<file path="src/rtl/pipe_hazard_ctrl.sv">
// Hazard/stall controller for the 5-stage core: stall/flush vectors, forwarding, memory-wait FSM.
// Optional operand forwarding enabled by defining HAZ_FWD_EN; otherwise a full RAW interlock.
module pipe_hazard_ctrl #(
  parameter int REG_AW   = 5,
  parameter int MEM_TMO  = 16,
  parameter int BR_FLUSH = 2,
  parameter int CNT_W    = 8
) (
  input  logic              i_clk,
  input  logic              i_rst,
  input  logic [REG_AW-1:0] i_id_rs1,
  input  logic [REG_AW-1:0] i_id_rs2,
  input  logic              i_id_rs1_use,
  input  logic              i_id_rs2_use,
  input  logic [REG_AW-1:0] i_ex_rd,
  input  logic              i_ex_wr_en,
  input  logic              i_ex_is_load,
  input  logic [REG_AW-1:0] i_mem_rd,
  input  logic              i_mem_wr_en,
  input  logic [REG_AW-1:0] i_wb_rd,
  input  logic              i_wb_wr_en,
  input  logic              i_branch_taken,
  input  logic              i_mem_req,
  input  logic              i_mem_ack,
  input  logic              i_ex_multi,
  input  logic              i_ex_done,
  output logic [4:0]        o_stall,
  output logic [4:0]        o_flush,
  output logic [1:0]        o_fwd_a,
  output logic [1:0]        o_fwd_b,
  output logic              o_mem_tmo,
  output logic [1:0]        o_state
);

  typedef enum logic [1:0] {
    ST_RUN      = 2'd0,
    ST_MEM_WAIT = 2'd1,
    ST_EX_BUSY  = 2'd2
  } state_t;

  localparam logic [4:0] BR_MASK =
    (BR_FLUSH == 3) ? 5'b00111 : 5'b00011;

  state_t           r_state;
  state_t           w_state_nxt;
  logic [CNT_W-1:0] r_cnt;
  logic [CNT_W-1:0] w_cnt_nxt;
  logic [CNT_W-1:0] w_cnt_inc;

  logic w_mem_wait;
  logic w_ex_busy;
  logic w_tmo;
  logic w_load_use;
  logic w_raw;
  logic [1:0] w_fwd_a;
  logic [1:0] w_fwd_b;

  function automatic logic f_hit(
    input logic [REG_AW-1:0] rd,
    input logic              we,
    input logic [REG_AW-1:0] rs,
    input logic              rd_en
  );
    return rd_en && we && (rd != '0) && (rd == rs);
  endfunction

  assign w_mem_wait = i_mem_req && !i_mem_ack;
  assign w_ex_busy  = i_ex_multi && !i_ex_done;
  assign w_cnt_inc  = r_cnt + 1'b1;

  // Timeout fires on the MEM_TMO-th consecutive unacked cycle.
  assign w_tmo = (r_state == ST_MEM_WAIT) && w_mem_wait &&
                 (w_cnt_inc == CNT_W'(MEM_TMO));

  assign w_load_use = i_ex_is_load &&
    (f_hit(i_ex_rd, i_ex_wr_en, i_id_rs1, i_id_rs1_use) ||
     f_hit(i_ex_rd, i_ex_wr_en, i_id_rs2, i_id_rs2_use));

`ifdef HAZ_FWD_EN
  function automatic logic [1:0] f_fwd(input logic [REG_AW-1:0] rs);
    logic [1:0] sel;
    sel = 2'b00;
    if (rs != '0) begin
      if (i_mem_wr_en && (i_mem_rd == rs))
        sel = 2'b01;
      else if (i_wb_wr_en && (i_wb_rd == rs))
        sel = 2'b10;
    end
    return sel;
  endfunction

  assign w_fwd_a = f_fwd(i_id_rs1);
  assign w_fwd_b = f_fwd(i_id_rs2);
  assign w_raw   = w_load_use;
`else
  assign w_fwd_a = 2'b00;
  assign w_fwd_b = 2'b00;
  // Without bypass, ID waits until the producer has left WB.
  assign w_raw = w_load_use ||
    f_hit(i_ex_rd,  i_ex_wr_en,  i_id_rs1, i_id_rs1_use) ||
    f_hit(i_ex_rd,  i_ex_wr_en,  i_id_rs2, i_id_rs2_use) ||
    f_hit(i_mem_rd, i_mem_wr_en, i_id_rs1, i_id_rs1_use) ||
    f_hit(i_mem_rd, i_mem_wr_en, i_id_rs2, i_id_rs2_use) ||
    f_hit(i_wb_rd,  i_wb_wr_en,  i_id_rs1, i_id_rs1_use) ||
    f_hit(i_wb_rd,  i_wb_wr_en,  i_id_rs2, i_id_rs2_use);
`endif

  always_ff @(posedge i_clk) begin
    if (i_rst) begin
      r_state <= ST_RUN;
      r_cnt   <= '0;
    end else begin
      r_state <= w_state_nxt;
      r_cnt   <= w_cnt_nxt;
    end
  end

  always_comb begin
    w_state_nxt = ST_RUN;
    w_cnt_nxt   = '0;
    case (r_state)
      ST_MEM_WAIT: begin
        if (w_mem_wait && !w_tmo) begin
          w_state_nxt = ST_MEM_WAIT;
          w_cnt_nxt   = w_cnt_inc;
        end else if (!w_mem_wait && w_ex_busy) begin
          w_state_nxt = ST_EX_BUSY;
        end
      end
      ST_RUN, ST_EX_BUSY: begin
        if (w_mem_wait) begin
          w_state_nxt = ST_MEM_WAIT;
          w_cnt_nxt   = CNT_W'(1);
        end else if (w_ex_busy) begin
          w_state_nxt = ST_EX_BUSY;
        end
      end
      default: begin
        w_state_nxt = ST_RUN;
        w_cnt_nxt   = '0;
      end
    endcase
  end

  always_comb begin
    o_stall   = 5'b00000;
    o_flush   = 5'b00000;
    o_fwd_a   = w_fwd_a;
    o_fwd_b   = w_fwd_b;
    o_mem_tmo = 1'b0;
    if (i_rst) begin
      o_flush = 5'b11111;
      o_fwd_a = 2'b00;
      o_fwd_b = 2'b00;
    end else if (w_tmo) begin
      o_mem_tmo = 1'b1;
      o_flush   = 5'b01000;
    end else if (w_mem_wait) begin
      o_stall = 5'b01111;
      o_flush = 5'b10000;
    end else if (w_ex_busy) begin
      o_stall = 5'b00111;
      o_flush = 5'b01000;
    end else if (i_branch_taken) begin
      o_flush = BR_MASK;
    end else if (w_raw) begin
      o_stall = 5'b00011;
      o_flush = 5'b00100;
    end
  end

  assign o_state = r_state;

endmodule

</file>
<file path="config.mk">
export PLATFORM = ihp-sg13g2
export DESIGN_NAME = pipe_hazard_ctrl
export DESIGN_NICKNAME = d
export VERILOG_FILES = /design/src/rtl/pipe_hazard_ctrl.sv
export SDC_FILE = /design/constraint.sdc
export NUM_CORES = 1
export LEC_CHECK = 0
export BUFFER_PORTS_ARGS = -buffer_cell sg13g2_buf_4
export CORE_MARGIN = 24
export CORE_UTILIZATION = 45
export CTS_CLUSTER_SIZE = 7
export DETAILED_ROUTE_END_ITERATION = 7
export PLACE_DENSITY = 0.75
export SKIP_LAST_GASP = 1
export SYNTH_ARGS = -nofsm -noshare
export SYNTH_HDL_FRONTEND = slang
export SYNTH_SLANG_ARGS = --single-unit
</file>
<file path="constraint.sdc">
create_clock -name i_clk -period 1.59 [get_ports i_clk]
set_input_delay 0.318 -clock i_clk [delete_from_list [all_inputs] [get_ports i_clk]]
set_output_delay 0.318 -clock i_clk [all_outputs]
set_load 0.005 [all_outputs]
</file>
<file path="ihp-sg13g2_excerpts/config.mk">
# Some lines of ihp-sg13g2/config.mk
# A value set with ?= is a default, which the design's own settings replace.
export DONT_USE_CELLS += \
sg13g2_lgcp_1 \
sg13g2_sighold \
sg13g2_slgcp_1 \
sg13g2_dfrbp_2
export MIN_ROUTING_LAYER    ?= Metal2
export MAX_ROUTING_LAYER    ?= Metal5
</file>
<file path="ihp-sg13g2_excerpts/tech.lef">
# Some lines of ihp-sg13g2/lef/sg13g2_tech.lef
LAYER Metal1
  TYPE ROUTING ;
  DIRECTION HORIZONTAL ;
  PITCH 0.42 ;
  WIDTH 0.16 ;
END Metal1
LAYER Metal2
  TYPE ROUTING ;
  DIRECTION VERTICAL ;
  PITCH 0.48 ;
  WIDTH 0.20 ;
END Metal2
LAYER Metal3
  TYPE ROUTING ;
  DIRECTION HORIZONTAL ;
  PITCH 0.42 ;
  WIDTH 0.20 ;
END Metal3
LAYER Metal4
  TYPE ROUTING ;
  DIRECTION VERTICAL ;
  PITCH 0.48 ;
  WIDTH 0.20 ;
END Metal4
LAYER Metal5
  TYPE ROUTING ;
  DIRECTION HORIZONTAL ;
  PITCH 0.42 ;
  WIDTH 0.20 ;
END Metal5
# Some lines of ihp-sg13g2/lef/sg13g2_stdcell.lef
SITE CoreSite
  CLASS CORE ;
  SIZE 0.48 BY 3.78 ;
END CoreSite
</file>
<file path="ihp-sg13g2_excerpts/setRC.tcl">
# Some lines of ihp-sg13g2/setRC.tcl
# kohm/um and pF/um, for estimates until the routed wires are extracted.
set_layer_rc -layer Metal2 -resistance 2.53519E-03 -capacitance 1.69121E-04
set_layer_rc -layer Metal3 -resistance 1.54329E-03 -capacitance 1.82832E-04
set_layer_rc -layer Metal4 -resistance 6.31424E-04 -capacitance 1.66454E-04
set_layer_rc -layer Metal5 -resistance 6.84051E-04 -capacitance 8.57431E-05
set_wire_rc -signal -resistance 2.07259E-03 -capacitance 1.73072E-04
set_wire_rc -clock -resistance 2.48603E-03 -capacitance 1.44812E-04
</file>
<file path="ihp-sg13g2_excerpts/cells.lib">
/* Excerpt of the cell library that the flow read, with its values unchanged. Cells: for some kinds
   of gate, the type with the most instances after synthesis of run 1. Some cells of the worst setup
   path after layout of run 1 are included. Some of that path's arcs have their delay table, with
   only the index points near the path's slews and loads. Where several tables fit an arc's edges,
   the slowest sets its delay; tables that set no delay on this path are left out. Everything else
   is left out. */
/* ihp-sg13g2/lib/sg13g2_stdcell_typ_1p20V_25C.lib */
library (sg13g2_stdcell_typ_1p20V_25C) {
  delay_model : table_lookup;
  capacitive_load_unit (1,pf);
  leakage_power_unit : "1pW";
  time_unit : "1ns";
  voltage_unit : "1V";
  nom_temperature : 25;
  nom_voltage : 1.2;
  operating_conditions (sg13g2_stdcell_typ_1p20V_25C) {
    process : 1;
    temperature : 25;
    voltage : 1.2;
  }
  lu_table_template (TIMING_DELAY_7x7ds1) {
    variable_1 : input_net_transition;
    variable_2 : total_output_net_capacitance;
  }
  cell (sg13g2_buf_4) {
    area : 14.5152;
    pin (X) {
      direction : "output";
      function : "A";
      timing () {
        related_pin : "A";
        timing_sense : positive_unate;
        timing_type : combinational;
        cell_fall (TIMING_DELAY_7x7ds1) {
          index_1 ("0.0186, 0.0966, 0.174");
          index_2 ("0.001, 0.0936");
          values ( \
            "0.0624446, 0.126646", \
            "0.0998451, 0.165055", \
            "0.124525, 0.191821" \
          );
        }
      }
    }
    pin (A) {
      direction : "input";
      capacitance : 0.00370215;
      rise_capacitance : 0.0038592;
      fall_capacitance : 0.00354511;
    }
  }
  cell (sg13g2_dfrbpq_1) {
    area : 48.9888;
    cell_leakage_power : 510.516;
    pin (Q) {
      direction : "output";
      function : "IQ";
    }
    pin (CLK) {
      direction : "input";
      capacitance : 0.00276968;
      rise_capacitance : 0.00296935;
      fall_capacitance : 0.00253673;
    }
    pin (D) {
      direction : "input";
      capacitance : 0.00141962;
      rise_capacitance : 0.00140953;
      fall_capacitance : 0.00142972;
    }
    pin (RESET_B) {
      direction : "input";
      capacitance : 0.00508666;
      rise_capacitance : 0.00509659;
      fall_capacitance : 0.00507838;
    }
    ff (IQ,IQN) {
      clear : "RESET_B'";
      clocked_on : "CLK";
      next_state : "D";
    }
  }
  cell (sg13g2_nand3_1) {
    area : 9.072;
    cell_leakage_power : 87.1848;
    pin (Y) {
      direction : "output";
      function : "!(A*B*C)";
      timing () {
        related_pin : "B";
        timing_sense : negative_unate;
        timing_type : combinational;
        cell_fall (TIMING_DELAY_7x7ds1) {
          index_1 ("0.0186, 0.0966, 0.174, 0.3294");
          index_2 ("0.001, 0.0234");
          values ( \
            "0.0533148, 0.188643", \
            "0.0793009, 0.223065", \
            "0.0964369, 0.254611", \
            "0.119542, 0.308527" \
          );
        }
      }
    }
    pin (A) {
      direction : "input";
      capacitance : 0.00287977;
      rise_capacitance : 0.00291574;
      fall_capacitance : 0.0028438;
    }
    pin (B) {
      direction : "input";
      capacitance : 0.00300949;
      rise_capacitance : 0.00311491;
      fall_capacitance : 0.00290407;
    }
    pin (C) {
      direction : "input";
      capacitance : 0.00297917;
      rise_capacitance : 0.00310025;
      fall_capacitance : 0.00285809;
    }
  }
  cell (sg13g2_nor2_1) {
    area : 7.2576;
    cell_leakage_power : 82.9235;
    pin (Y) {
      direction : "output";
      function : "!(A+B)";
    }
    pin (A) {
      direction : "input";
      capacitance : 0.00304068;
      rise_capacitance : 0.00301218;
      fall_capacitance : 0.00306918;
    }
    pin (B) {
      direction : "input";
      capacitance : 0.00291906;
      rise_capacitance : 0.00299277;
      fall_capacitance : 0.00284534;
    }
  }
  cell (sg13g2_nor2b_1) {
    area : 9.072;
    pin (Y) {
      direction : "output";
      function : "!(A+!B_N)";
      timing () {
        related_pin : "A";
        timing_sense : negative_unate;
        timing_type : combinational;
        cell_rise (TIMING_DELAY_7x7ds1) {
          index_1 ("0.0186, 0.0966");
          index_2 ("0.001, 0.0234, 0.039");
          values ( \
            "0.035322, 0.168088, 0.258256", \
            "0.0582541, 0.20336, 0.293643" \
          );
        }
      }
    }
    pin (A) {
      direction : "input";
      capacitance : 0.00292348;
      rise_capacitance : 0.00299738;
      fall_capacitance : 0.00284958;
    }
    pin (B_N) {
      direction : "input";
      capacitance : 0.00226593;
      rise_capacitance : 0.00229613;
      fall_capacitance : 0.00223574;
    }
  }
  cell (sg13g2_xor2_1) {
    area : 14.5152;
    cell_leakage_power : 184.817;
    pin (X) {
      direction : "output";
      function : "(A^B)";
      timing () {
        related_pin : "B";
        timing_sense : positive_unate;
        timing_type : combinational;
        when : "!A";
        cell_fall (TIMING_DELAY_7x7ds1) {
          index_1 ("0.0186, 0.0966");
          index_2 ("0.001, 0.0234");
          values ( \
            "0.0809645, 0.141876", \
            "0.112178, 0.174534" \
          );
        }
      }
    }
    pin (A) {
      direction : "input";
      capacitance : 0.00574527;
      rise_capacitance : 0.00581365;
      fall_capacitance : 0.00567688;
    }
    pin (B) {
      direction : "input";
      capacitance : 0.00513561;
      rise_capacitance : 0.00521677;
      fall_capacitance : 0.00505445;
    }
  }
}
</file>
# Word level (Yosys, flattened, before mapping)
# Index checks and enable logic that the tools add are counted.
# W data, S select, Z words.
# classes
n_addsub	1
n_eq_ne	9
muxes	22
n_reduce_logical	41
# op_table
op	count
$eq A5 B5 Y1	6
$logic_and A1 B1 Y1	25
$mux W4	4
$pmux W8 S2	1
$mux W5	3
$reduce_bool A5 Y1	3
$mux W2	6
$mux W3	3
$add A8 B1 Y8 const B	1
$eq A8 B5 Y1 const B	1
$mux W8	1
$logic_or A1 B1 Y1	7
$logic_not A1 Y1	4
$pmux W2 S2	1
$mux W1	3
$eq A2 B1 Y1 const B	1
$eq A2 B2 Y1 const B	1
$logic_not A2 Y1	1
$reduce_or A2 Y1	1
# totals
regBits	10
input_bits	38
output_inout_bits	17

# Logic depth before layout (Yosys ltp)
# Gate-level depths: netlist of run 1.
# logic_depth
depth_word	17
ltp_mapped	7
ltp_nobuf	6

# Worst setup path before layout of run 1
# OpenSTA, ideal clock, no wires.
# synth_path
path_type	input-to-output
startpoint	input i_wb_rd[1]
endpoint	output o_stall[1]
t_arrival_ns	0.982
required_ns	1.272
path_slack_ns	0.290
path_stages	7
cell_sequence	xor2_1 > nor4_1 > nand3_1 > a21oi_1 > nor4_1 > nor2b_1 > buf_1
# synth_between
elab_chain_len	11
word_cells_on_any_way	15
classes_between	2 x eq/ne; 6 x mux; 7 x reduce/logical
# synth_lines
item	line	text
start: declaration	20	input logic [REG_AW-1:0] i_wb_rd,
$reduce_bool A5 Y1	64	return rd_en && we && (rd != '0) && (rd == rs);
$logic_and A1 B1 Y1 (2 in a row)	64	
$logic_or A1 B1 Y1	103	f_hit(i_mem_rd, i_mem_wr_en, i_id_rs2, i_id_rs2_use) ||
$logic_or A1 B1 Y1 *	104	f_hit(i_wb_rd, i_wb_wr_en, i_id_rs1, i_id_rs1_use) ||
$mux W2 *	166	end else if (w_raw) begin
$mux W2 *	164	end else if (i_branch_taken) begin
$mux W3 *	161	end else if (w_ex_busy) begin
$mux W4 *	158	end else if (w_mem_wait) begin
$mux W4 *	155	end else if (w_tmo) begin
$mux W4 *	151	if (i_rst) begin
end: declaration	27	output logic [4:0] o_stall,
# Every way passes the cells marked *; elsewhere a longest branch is shown, timed or not.

# Final worst setup path of run 1
# layout_path
startpoint	input i_id_rs1[2]
endpoint	output o_stall[0]
# layout_between
elab_chain_len	16
word_cells_on_any_way	20
classes_between	3 x eq/ne; 6 x mux; 11 x reduce/logical
# layout_lines
item	line	text
start: declaration	11	input logic [REG_AW-1:0] i_id_rs1,
$eq A5 B5 Y1	64	
$logic_and A1 B1 Y1	64	
$logic_or A1 B1 Y1	76	(f_hit(i_ex_rd, i_ex_wr_en, i_id_rs1, i_id_rs1_use) ||
$logic_and A1 B1 Y1	75	assign w_load_use = i_ex_is_load &&
$logic_or A1 B1 Y1	99	assign w_raw = w_load_use ||
$logic_or A1 B1 Y1	100	f_hit(i_ex_rd, i_ex_wr_en, i_id_rs1, i_id_rs1_use) ||
$logic_or A1 B1 Y1	101	f_hit(i_ex_rd, i_ex_wr_en, i_id_rs2, i_id_rs2_use) ||
$logic_or A1 B1 Y1	102	f_hit(i_mem_rd, i_mem_wr_en, i_id_rs1, i_id_rs1_use) ||
$logic_or A1 B1 Y1 *	103	
$logic_or A1 B1 Y1 *	104	
$mux W2 *	166	
$mux W2 *	164	
$mux W3 *	161	
$mux W4 *	158	
$mux W4 *	155	
$mux W4 *	151	
# Marks and branches as above.

# The excerpt's cells in the synthesized netlist of run 1
# synth_cell_usage
cell	count	area_um2
xor2_1	29	420.9
nor2_1	12	87.1
dfrbpq_1	10	489.9
nand3_1	9	81.6
nor2b_1	3	27.2
other types (18)	61	629.6
total	124	1736.4

# Cell delays on the worst setup path of the routed design of run 1
# With extracted wires. A load is pins plus wire; the timer also models wire resistance, so a delay can differ from the table's value at that load.
# layout_path_start
path_type	input-to-output
port_arrival_ns	0.3180
# layout_path_arcs
cell	pins	edge_in_out	wire_delay_in_ns	input_transition_ns	output_load_pF	cell_delay_ns
buf_4	A -> X	fall -> fall	0.0001	0.0001	0.0262	0.0708
xor2_1	B -> X	fall -> fall	0.0004	0.0330	0.0056	0.0994
nor4_1	B -> Y	fall -> rise	0.0001	0.0551	0.0043	0.1624
nand3_1	B -> Y	rise -> fall	0.0000	0.1370	0.0092	0.1435
a21oi_2	A1 -> Y	fall -> rise	0.0001	0.1067	0.0082	0.0919
nor4_1	B -> Y	rise -> fall	0.0001	0.0651	0.0047	0.0599
nor2b_1	A -> Y	fall -> rise	0.0000	0.0418	0.0112	0.1044
buf_4	A -> X	rise -> rise	0.0001	0.1100	0.0102	0.1254
# layout_capture
t_arrival_ns	1.1767
required_ns	1.2720
path_slack_ns	0.0953

==> flow_summary_export.csv, run 1 <==
group,metric,value,unit
critical_path,r2r_end,"r_cnt[0]$_SDFF_PP0_",
detailed_routing,vias,955,
logic_synthesis,synthTopCellsByArea,"dfrbpq_1 28%, xor2_1 24%, xnor2_1 5.9%, nor2_1 5.0%, nor4_1 5.0%",
logic_synthesis,syn_area_per_cell,14.0,sq um
clocking,cts_root_buf,"buf_2",
detailed_routing,first_iter_violations,51,
floorplan,tap_cells,0,
sta,setup_viol_count_final,0,
clocking,htreeDepth,1,
critical_path,rrSetupSlack,0.69,ns
logic_synthesis,synth_seq_cells,10,
detailed_routing,wl_metal3,1900,um
global_route,grt_pass1_wl,7340,um
logic_synthesis,yosysWarnings,1,
global_route,grt_pass1_vias,1046,
sta,tightest_slew,0.184,ns
critical_path,path_class,"in2out",
power_and_ir_drop,swShare,0.205,
flow_run,max-cap-violations,0,
power_and_ir_drop,combPwrFrac,0.277,
detailed_routing,viasPerCell,5.25,
power_and_ir_drop,pwr_density_cell,232,nW/um^2
floorplan,initial_utilization,0.495,
detailed_routing,wirelength,4740,um
critical_path,startpoint_type,"input pin",
logic_synthesis,yosysTopAreaCellShare,0.282,
logic_synthesis,synth_flop_cell,"dfrbpq_1",
critical_path,startpoint,"i_id_rs1[2]",
critical_path,regToRegStartpoint,"r_cnt[3]$_SDFF_PP0_",
logic_synthesis,netlist_area,1740,sq um
worst_hold_path,hold_path_class,"in2reg",
cells_and_area,nNetsFinal,222,
cells_and_area,antenna_cells,0,
clocking,cts_tree,"built",
logic_synthesis,synth_most_common_cell,"xor2_1",
detailed_routing,firstDrtPassIters,4,
cells_and_area,drive_gt1_frac,0.352,
global_route,groute.usage.overall,0.0545,
power_and_ir_drop,p_sw,0.122,mW
logic_synthesis,syn_inst,124,
cells_and_area,areaGrowthSynthToFinish,48.4,%
power_and_ir_drop,p_int,0.474,mW
detailed_routing,wl_metal2,2750,um
sta,fmax,669,MHz
global_route,antenna_found_initial,0,
critical_path,endpoint,"o_stall[0]",
clocking,clkSinkCount,10,
global_route,overflow,0,
clocking,clk_pin_slew_worst_paths,0.05,ns
detailed_routing,metal4_length,85,um
run_status,outcome,"finished clean",
critical_path,crit_path_end_kind,"primary output",
floorplan,rows,15,
sta,drv_fanout,0,
sta,skew,0.00197,ns
placement,dpl.hpwl,4220,um
placement,gp_congestion,0.548,
clocking,numCtsBuffers,3,
critical_path,critPathMaxFanout,3,
critical_path,cp.required,1.27,ns
logic_synthesis,yosysTopAreaCell,"dfrbpq_1",
sta,period_needed,1.49,ns
floorplan,ioPinCount,55,
placement,io_buffer_count,48,
logic_synthesis,synth_common_cells,"29 x xor2_1, 12 x nor2_1, 10 x dfrbpq_1",
sta,setup_tns,0,ns
detailed_routing,postRouteAntennaNets,0,
sta,finalCritPeriodShare,0.940,
detailed_routing,wire_per_inst,26.0,um
clocking,clock_path_buffers,2,
critical_path,r2r_cells,5,
power_and_ir_drop,clockPowerShare,0.146,
floorplan,die_h,110,um
power_and_ir_drop,finalPower,0.597,mW
sta,slew_headroom,0.927,
sta,hold_violations,0,
logic_synthesis,synth-seq-area-share,0.282,
power_and_ir_drop,peakVddDrop,0.000801,V
critical_path,worst_ep_arrival_time,1.18,ns
floorplan,core,3510,sq um
floorplan,fp.dieW,110,um
cells_and_area,fillers,168,
logic_synthesis,yosysUniqueCellTypes,23,
clocking,clk_latency,0.16,ns
floorplan,dieArea,12100,sq um
sta,slew_violations,0,
global_route,grt_max_degree,8,
power_and_ir_drop,seq_power_share,0.577,
detailed_routing,drcViolationCount,0,
power_and_ir_drop,p_leak,77.0,nW
-- registers in the layout, summed over array words and instances (netlist names) --
name     count
o_state      2
r_cnt        8
-- cells in the final DEF, fill, tap and decap left out, drive strengths merged --
cell type and count:
buf 52, xor2 29, nor2 12, tiehi 10, dfrbpq 10, nand3 9
nor4 9, xnor2 7, o21ai 7, a21oi 6, and2 5, nand2 5
tielo 5, nor2b 3, or4 3, nand2b 3, a21o 2, nand4 2
and4 1, inv 1, nor3 1
-- layer usage --
layer | global-route usage | part of all wire
Metal5 | 0 | 0
Metal4 | 0.00385 | 0.018
Metal3 | 0.0778 | 0.40
Metal2 | 0.145 | 0.58
-- final cells by class --
type | count | area [sq um] | area share
timing repair buffer | 49 | 704 | 0.273
multi-input combinational | 104 | 1240 | 0.480
inverter | 1 | 5.44 | 0.00211
sequential | 10 | 495 | 0.192
tie | 15 | 109 | 0.0423
clock buffer | 3 | 27.2 | 0.0106
-- stage by stage --
stage | utilization | worst slack [ns] | instance area, sq um | cells | hold WS (ns)
CTS | 0.713 | 0.0500 | 2500 | 181 | 0.307
detailed placement | 0.705 | 0.0513 | 2480 | 178 | 0.342
global placement | 0.705 | 0.0738 | 2480 | 178 | 0.339
global route | 0.734 | -0.00876 | 2580 | 182 | 0.295
finish | 0.734 | 0.0953 | 2580 | 182 | 0.309
floorplan | - | 0.290 | 1830 | 137 | 0.318
-- worst max-delay path: stages --
cell     delay [ns]
buf_4          0.07
xor2_1         0.10
nor4_1         0.16
nand3_1        0.14
a21oi_2        0.09
nor4_1         0.06
nor2b_1        0.10
buf_4          0.13
-- worst min path at each step --
| stage | slack (ns) | to | from | cells past startpoint |
|---|---|---|---|---|
| finish | 0.31 | o_state[1]$_SDFF_PP0_ | i_rst | 2 |
| global route | 0.29 | o_state[1]$_SDFF_PP0_ | i_rst | 2 |
| CTS | 0.31 | o_state[1]$_SDFF_PP0_ | i_rst | 2 |
| detailed placement | 0.34 | r_cnt[7]$_SDFF_PP0_ | r_cnt[7]$_SDFF_PP0_ | 2 |
| global placement | 0.34 | r_cnt[3]$_SDFF_PP0_ | r_cnt[3]$_SDFF_PP0_ | 2 |
| floorplan | 0.32 | r_cnt[3]$_SDFF_PP0_ | r_cnt[3]$_SDFF_PP0_ | 2 |
-- power by group through the flow --
stage | clock network [mW] | registers (mW) | logic, mW
after global placement | 0 | 0.349 | 0.151
after floorplan | 0 | 0.349 | 0.0634
after global routing | 0.102 | 0.343 | 0.179
after CTS | 0.0881 | 0.344 | 0.157
final | 0.0870 | 0.344 | 0.165
after detailed placement | 0 | 0.349 | 0.156
-- repair_timing --
action / 4_1_cts / 5_1_grt
hold buffers: 0 / 0
gates resized for setup: 0 / 10
endpoints found under the setup margin: 0 / 3
setup buffers: 0 / 1
-- logic make-up (layout without fill, tap and decap cells) --
group                  Yosys count  count (layout)  synth area share
AND/OR/NAND/NOR                 53              53             0.294
other                            2              15           0.00836
AO/OA/AOI/OAI                   15              15            0.0825
XOR/XNOR                        36              36             0.301
flip-flops                      10              10             0.282
buffers and inverters            8              53            0.0324
Note: power is estimated with default switching activity, not from simulation.
==> run 2: changes to the inputs <==
REMOVE_ABC_BUFFERS = 1   (was not set)
==> run 2 against run 1 <==
Against the previous run: flip-flop and latch count stayed put; die area stayed put; count of clock-buffer cells in the layout stayed put; critical path type unchanged; cell area is 0.77% lower; sequential share of layout area hardly changed; utilization is 0.57 points lower; cell count stayed put; combinational power hardly changed; clock power is 1% higher; routed wire length is 4.3% higher; clock skew is 0.0012 ns higher; non-clock buffer count stayed put.
==> flow_summary_export.csv, run 2 (synthesis results as in run 1) <==
group,metric,value,unit
cells_and_area,regMostFlops,"r_cnt",
detailed_routing,wl_metal2,2870,um
floorplan,fp.dieW,110,um
floorplan,dieArea,12100,sq um
worst_hold_path,worstHoldStart,"i_rst",
sta,hold_violations,0,
clocking,clk_latency,0.16,ns
cells_and_area,nNetsFinal,222,
critical_path,r2r_end,"r_cnt[7]$_SDFF_PP0_",
critical_path,slowest_stage,"nor4_1",
clocking,clock_path_buffers,2,
clocking,clkSinkCount,10,
global_route,groute.usage.overall,0.0561,
global_route,overflow,0,
placement,io_buffer_count,48,
sta,fmax,656,MHz
cells_and_area,drive_gt1_frac,0.330,
critical_path,cp.required,1.27,ns
clocking,cts_tree,"built",
placement,dp_cells,178,
power_and_ir_drop,combPwrFrac,0.274,
cells_and_area,final_cell_mix,"48 x buf_4, 29 x xor2_1, 12 x nor2_1, 10 x tiehi",
cells_and_area,largest_register_ffs,8,
clocking,cts_root_buf,"buf_2",
floorplan,tap_cells,0,
floorplan,ioPinCount,55,
power_and_ir_drop,peakVddDrop,0.00361,V
global_route,antenna_found_initial,0,
power_and_ir_drop,swShare,0.204,
cells_and_area,fin_cells,182,
sta,finalCritPeriodShare,0.959,
detailed_routing,postRouteAntennaNets,0,
detailed_routing,metal4_length,23,um
power_and_ir_drop,pwr_density_cell,233,nW/um^2
critical_path,critPathMaxFanout,3,
placement,post-place-ws,0.0374,ns
critical_path,r2r_cells,4,
critical_path,crit_path_max_incr_delay,0.17,ns
sta,drv_fanout,0,
detailed_routing,wl_metal3,2060,um
critical_path,startpoint_type,"input pin",
detailed_routing,wirelength,4950,um
power_and_ir_drop,clockPowerShare,0.148,
critical_path,regToRegStartpoint,"r_cnt[2]$_SDFF_PP0_",
sta,tightest_slew,0.192,ns
worst_hold_path,hold_path_class,"in2reg",
placement,gp_congestion,0.547,
cells_and_area,antenna_cells,0,
sta,setup_ws,0.0645,ns
critical_path,startpoint,"i_id_rs2[0]",
power_and_ir_drop,seq_power_share,0.578,
sta,setup_viol_count_final,0,
power_and_ir_drop,p_sw,0.122,mW
critical_path,crit_path_end_kind,"primary output",
clocking,htreeDepth,1,
cells_and_area,final_common_cell,"buf_4",
run_status,outcome,"finished clean",
clocking,hold_buffers,0,
detailed_routing,viasPerCell,5.39,
power_and_ir_drop,p_int,0.474,mW
floorplan,die_h,110,um
critical_path,rrSetupSlack,0.67,ns
power_and_ir_drop,p_leak,75.5,nW
sta,slew_violations,0,
critical_path,worst_ep_arrival_time,1.21,ns
floorplan,initial_utilization,0.495,
sta,period_needed,1.53,ns
cells_and_area,fillers,181,
detailed_routing,vias,981,
global_route,grt_max_degree,8,
global_route,grt_pass1_vias,1066,
detailed_routing,drcViolationCount,0,
floorplan,rows,15,
clocking,numCtsBuffers,3,
detailed_routing,first_iter_violations,60,
detailed_routing,firstDrtPassIters,4,
critical_path,path_class,"in2out",
detailed_routing,wire_per_inst,27.2,um
clocking,clk_pin_slew_worst_paths,0.05,ns
placement,dpl.hpwl,4340,um
sta,skew,0.00313,ns
cells_and_area,areaGrowthSynthToFinish,47.2,%
global_route,grt_pass1_wl,7440,um
flow_run,max-cap-violations,0,
floorplan,core,3510,sq um
critical_path,path_cells,"buf_4 > xor2_1 > nor4_1 > nand3_1 > a21oi_1 > nor4_1 > nor2b_1 > buf_4",
sta,slew_headroom,0.923,
critical_path,endpoint,"o_stall[1]",
-- run 2: worst max-delay path: cells and delay by family --
kind	cells	cell delay [ns]
buffers and inverters	2	0.19
AND/OR/NAND/NOR	4	0.46
AO/OA/AOI/OAI	1	0.14
XOR/XNOR	1	0.10
-- run 2: cell type report --
cell class	count	area, sq um	share of cell area
clock buffer	3	27.2	0.0106
tie	15	109	0.0426
multi-input combinational	104	1220	0.477
sequential	10	492	0.192
inverter	1	5.44	0.00213
timing repair buffer	49	704	0.275
-- run 2: worst min-delay path by stage --
stage / end / slack, ns / depth (start not counted)
6_report: o_state[1]$_SDFF_PP0_ / 0.32 / 2
5_1_grt: o_state[1]$_SDFF_PP0_ / 0.32 / 2
4_1_cts: o_state[1]$_SDFF_PP0_ / 0.32 / 2
3_5_place_dp: r_cnt[3]$_SDFF_PP0_ / 0.35 / 2
3_3_place_gp: r_cnt[7]$_SDFF_PP0_ / 0.33 / 2
2_1_floorplan: r_cnt[3]$_SDFF_PP0_ / 0.32 / 2
-- run 2: metal layers --
layer,global-route usage,vias to the layer above,part of all wire
Metal1,-,532,-
Metal2,0.141,443,0.58
Metal3,0.0893,6,0.42
Metal4,0,0,0.0047
Metal5,0,-,0
-- run 2: power groups by stage --
stage | Sequential [mW] | Combinational [mW] | Clock, mW
final | 0.344 | 0.163 | 0.0881
after floorplan | 0.349 | 0.0599 | 0
after detailed placement | 0.349 | 0.157 | 0
after global placement | 0.349 | 0.153 | 0
after global routing | 0.344 | 0.177 | 0.0998
after CTS | 0.343 | 0.157 | 0.0900
-- run 2: timing repair --
action / CTS / global route
setup buffers: 0 / 1
hold endpoints to repair: 0 / 0
resized for setup: 0 / 6
setup endpoints to repair: 0 / 4
-- run 2: metrics by stage --
stage               cell area, sq um  setup TNS [ns]  utilization  hold WS, ns  total power [mW]
floorplan                       1780               0            -        0.318             0.409
global placement                2480               0        0.705        0.331             0.502
detailed placement              2480               0        0.705        0.348             0.506
CTS                             2500               0        0.713        0.317             0.591
global route                    2560         -0.0167        0.728        0.320             0.620
finish                          2560               0        0.728        0.318             0.595
==> run 3: changes to the inputs <==
CORE_AREA = 24 24 87 90   (was not set)
CORE_MARGIN = not set   (was 24)
CORE_UTILIZATION = not set   (was 45)
DIE_AREA = 0 0 111 114   (was not set)
PLACE_DENSITY = 0.74   (was 0.75)
==> run 3 against run 2 <==
Against the previous run: count of clock-buffer cells in the layout unchanged; power is 0.21% higher; register-to-register slack better by 0.03 ns; clock power decreased by 1%; cell area is 0.99% higher; combinational power is essentially flat; utilization fell by 4.9 points; die area rose by 4.4%; sequential share of layout area decreased by 0.12 points; flip-flop and latch count is the same; critical path type unchanged; critical endpoint is now o_stall[0].
==> flow_summary_export.csv, run 3 (synthesis results as in run 1) <==
group,metric,value,unit
run_status,outcome,"finished clean",
critical_path,r2r_end,"r_cnt[7]$_SDFF_PP0_",
clocking,cts_root_buf,"buf_2",
worst_hold_path,whs_endpoint,"o_state[1]$_SDFF_PP0_",
clocking,hold_buffers,0,
clocking,htreeDepth,1,
cells_and_area,largest_register_ffs,8,
floorplan,dieArea,12700,sq um
critical_path,regToRegStartpoint,"r_cnt[1]$_SDFF_PP0_",
sta,slew_headroom,0.923,
worst_hold_path,hold-path-cell-count,2,
critical_path,path_class,"in2out",
floorplan,die_h,114,um
sta,setup_ws,0.0636,ns
critical_path,crit_path_end_kind,"primary output",
detailed_routing,firstDrtPassIters,4,
sta,finalCritPeriodShare,0.960,
placement,post-place-ws,0.0242,ns
cells_and_area,fillers,215,
sta,tightest_slew,0.193,ns
cells_and_area,final_cell_mix,"48 x buf_4, 29 x xor2_1, 12 x nor2_1, 10 x tiehi, 9 x nand3_1",
floorplan,rows,16,
placement,gp_congestion,0.525,
critical_path,cp.required,1.27,ns
clocking,clkSinkCount,10,
floorplan,ioPinCount,55,
cells_and_area,drive_gt1_frac,0.344,
cells_and_area,antenna_cells,0,
floorplan,fp.dieW,111,um
detailed_routing,first_iter_violations,59,
power_and_ir_drop,p_leak,89.7,nW
clocking,clk_latency,0.16,ns
sta,setup_viol_count_final,0,
floorplan,core,3800,sq um
clocking,clock_path_buffers,2,
critical_path,r2r_cells,4,
clocking,clk_pin_slew_worst_paths,0.06,ns
global_route,overflow,0,
sta,skew,0.00153,ns
global_route,grt_pass1_wl,7530,um
sta,hold_violations,0,
sta,fmax,655,MHz
worst_hold_path,hold_path_class,"in2reg",
clocking,numCtsBuffers,3,
critical_path,rrSetupSlack,0.70,ns
sta,setup_tns,0,ns
sta,slew_violations,0,
global_route,groute.usage.overall,0.0551,
clocking,cts_tree,"built",
placement,io_buffer_count,48,
critical_path,critPathMaxFanout,3,
flow_run,max-cap-violations,0,
floorplan,initial_utilization,0.457,
detailed_routing,postRouteAntennaNets,0,
floorplan,tap_cells,0,
power_and_ir_drop,pwr_density_cell,231,nW/um^2
critical_path,worst_ep_arrival_time,1.21,ns
global_route,grt_max_degree,8,
detailed_routing,viasPerCell,5.31,
detailed_routing,wirelength,4950,um
critical_path,startpoint_type,"input pin",
worst_hold_path,worstHoldStart,"i_rst",
power_and_ir_drop,peakVddDrop,0.00137,V
placement,dpl.hpwl,4330,um
detailed_routing,wire_per_inst,27.0,um
cells_and_area,nNetsFinal,223,
cells_and_area,regMostFlops,"r_cnt",
cells_and_area,finish.utilization,0.679,
sta,drv_fanout,0,
detailed_routing,vias,971,
cells_and_area,areaGrowthSynthToFinish,48.7,%
global_route,antenna_found_initial,0,
sta,period_needed,1.53,ns
cells_and_area,final_common_cell,"buf_4",
global_route,grt_pass1_vias,1066,
detailed_routing,drcViolationCount,0,
## run 3: cell types whose count changed in the layout (fill, tap and decap cells not counted)
cell | before | now
dfrbpq_1 | 9 | 8
dfrbpq_2 | 1 | 2
buf_1 | 1 | 2
a21oi_2 | 2 | 3
a21oi_1 | 4 | 3
nor4_2 | 4 | 5
nor4_1 | 5 | 4
## run 3: worst max-delay path by stage
stage	startpoint	end	slack [ns]	depth (start not counted)
finish	i_id_rs1[3]	o_stall[0]	0.06	8
global route	i_id_rs2[0]	o_stall[0]	-0.008	8
CTS	i_id_rs1[2]	o_stall[0]	0.02	8
detailed placement	i_id_rs1[2]	o_stall[0]	0.02	8
global placement	i_id_rs2[0]	o_stall[1]	0.08	8
floorplan	i_wb_rd[1]	o_stall[0]	0.36	6
## run 3: routing by layer
layer   routed length, um  GRT usage  vias up
Metal2               2980      0.149      425
Metal1                  -          -      533
Metal3               1910     0.0781       13
Metal4                 57    0.00309        0
Metal5                  0          0        -
## run 3: cell type report
class	instances	area, sq um	share of cell area
Tie cell	15	109	0.0422
Clock buffer	3	27.2	0.0105
Sequential cell	10	494	0.191
Multi-Input combinational cell	104	1240	0.479
Timing Repair Buffer	50	711	0.275
Inverter	1	5.44	0.00211
## run 3: metrics by stage
step / hold slack [ns] / std cells / area, sq um / total power, mW
floorplan: 0.318 / 130 / 1780 / 0.409
global placement: 0.342 / 178 / 2480 / 0.501
detailed placement: 0.336 / 178 / 2480 / 0.506
CTS: 0.311 / 181 / 2500 / 0.591
global route: 0.312 / 183 / 2580 / 0.627
finish: 0.315 / 183 / 2580 / 0.597
## run 3: report_power, final
| part | switching, mW | total, mW | internal, mW |
|---|---|---|---|
| sequential | 0.00228 | 0.344 | 0.342 |
| combinational | 0.0707 | 0.165 | 0.0947 |
| clock | 0.0493 | 0.0869 | 0.0375 |
| total | 0.122 | 0.597 | 0.474 |
## run 3: critical path, cell delays in order
cell and delay, ns:
buf_4 0.07, xor2_1 0.10, nor4_1 0.17, nand3_1 0.13
a21oi_2 0.11, nor4_1 0.07, nor2b_1 0.11, buf_4 0.13
## run 3: what timing repair did
action / CTS / global route
setup endpoints to repair: 0 / 3
setup buffers: 0 / 2
resized for setup: 0 / 9
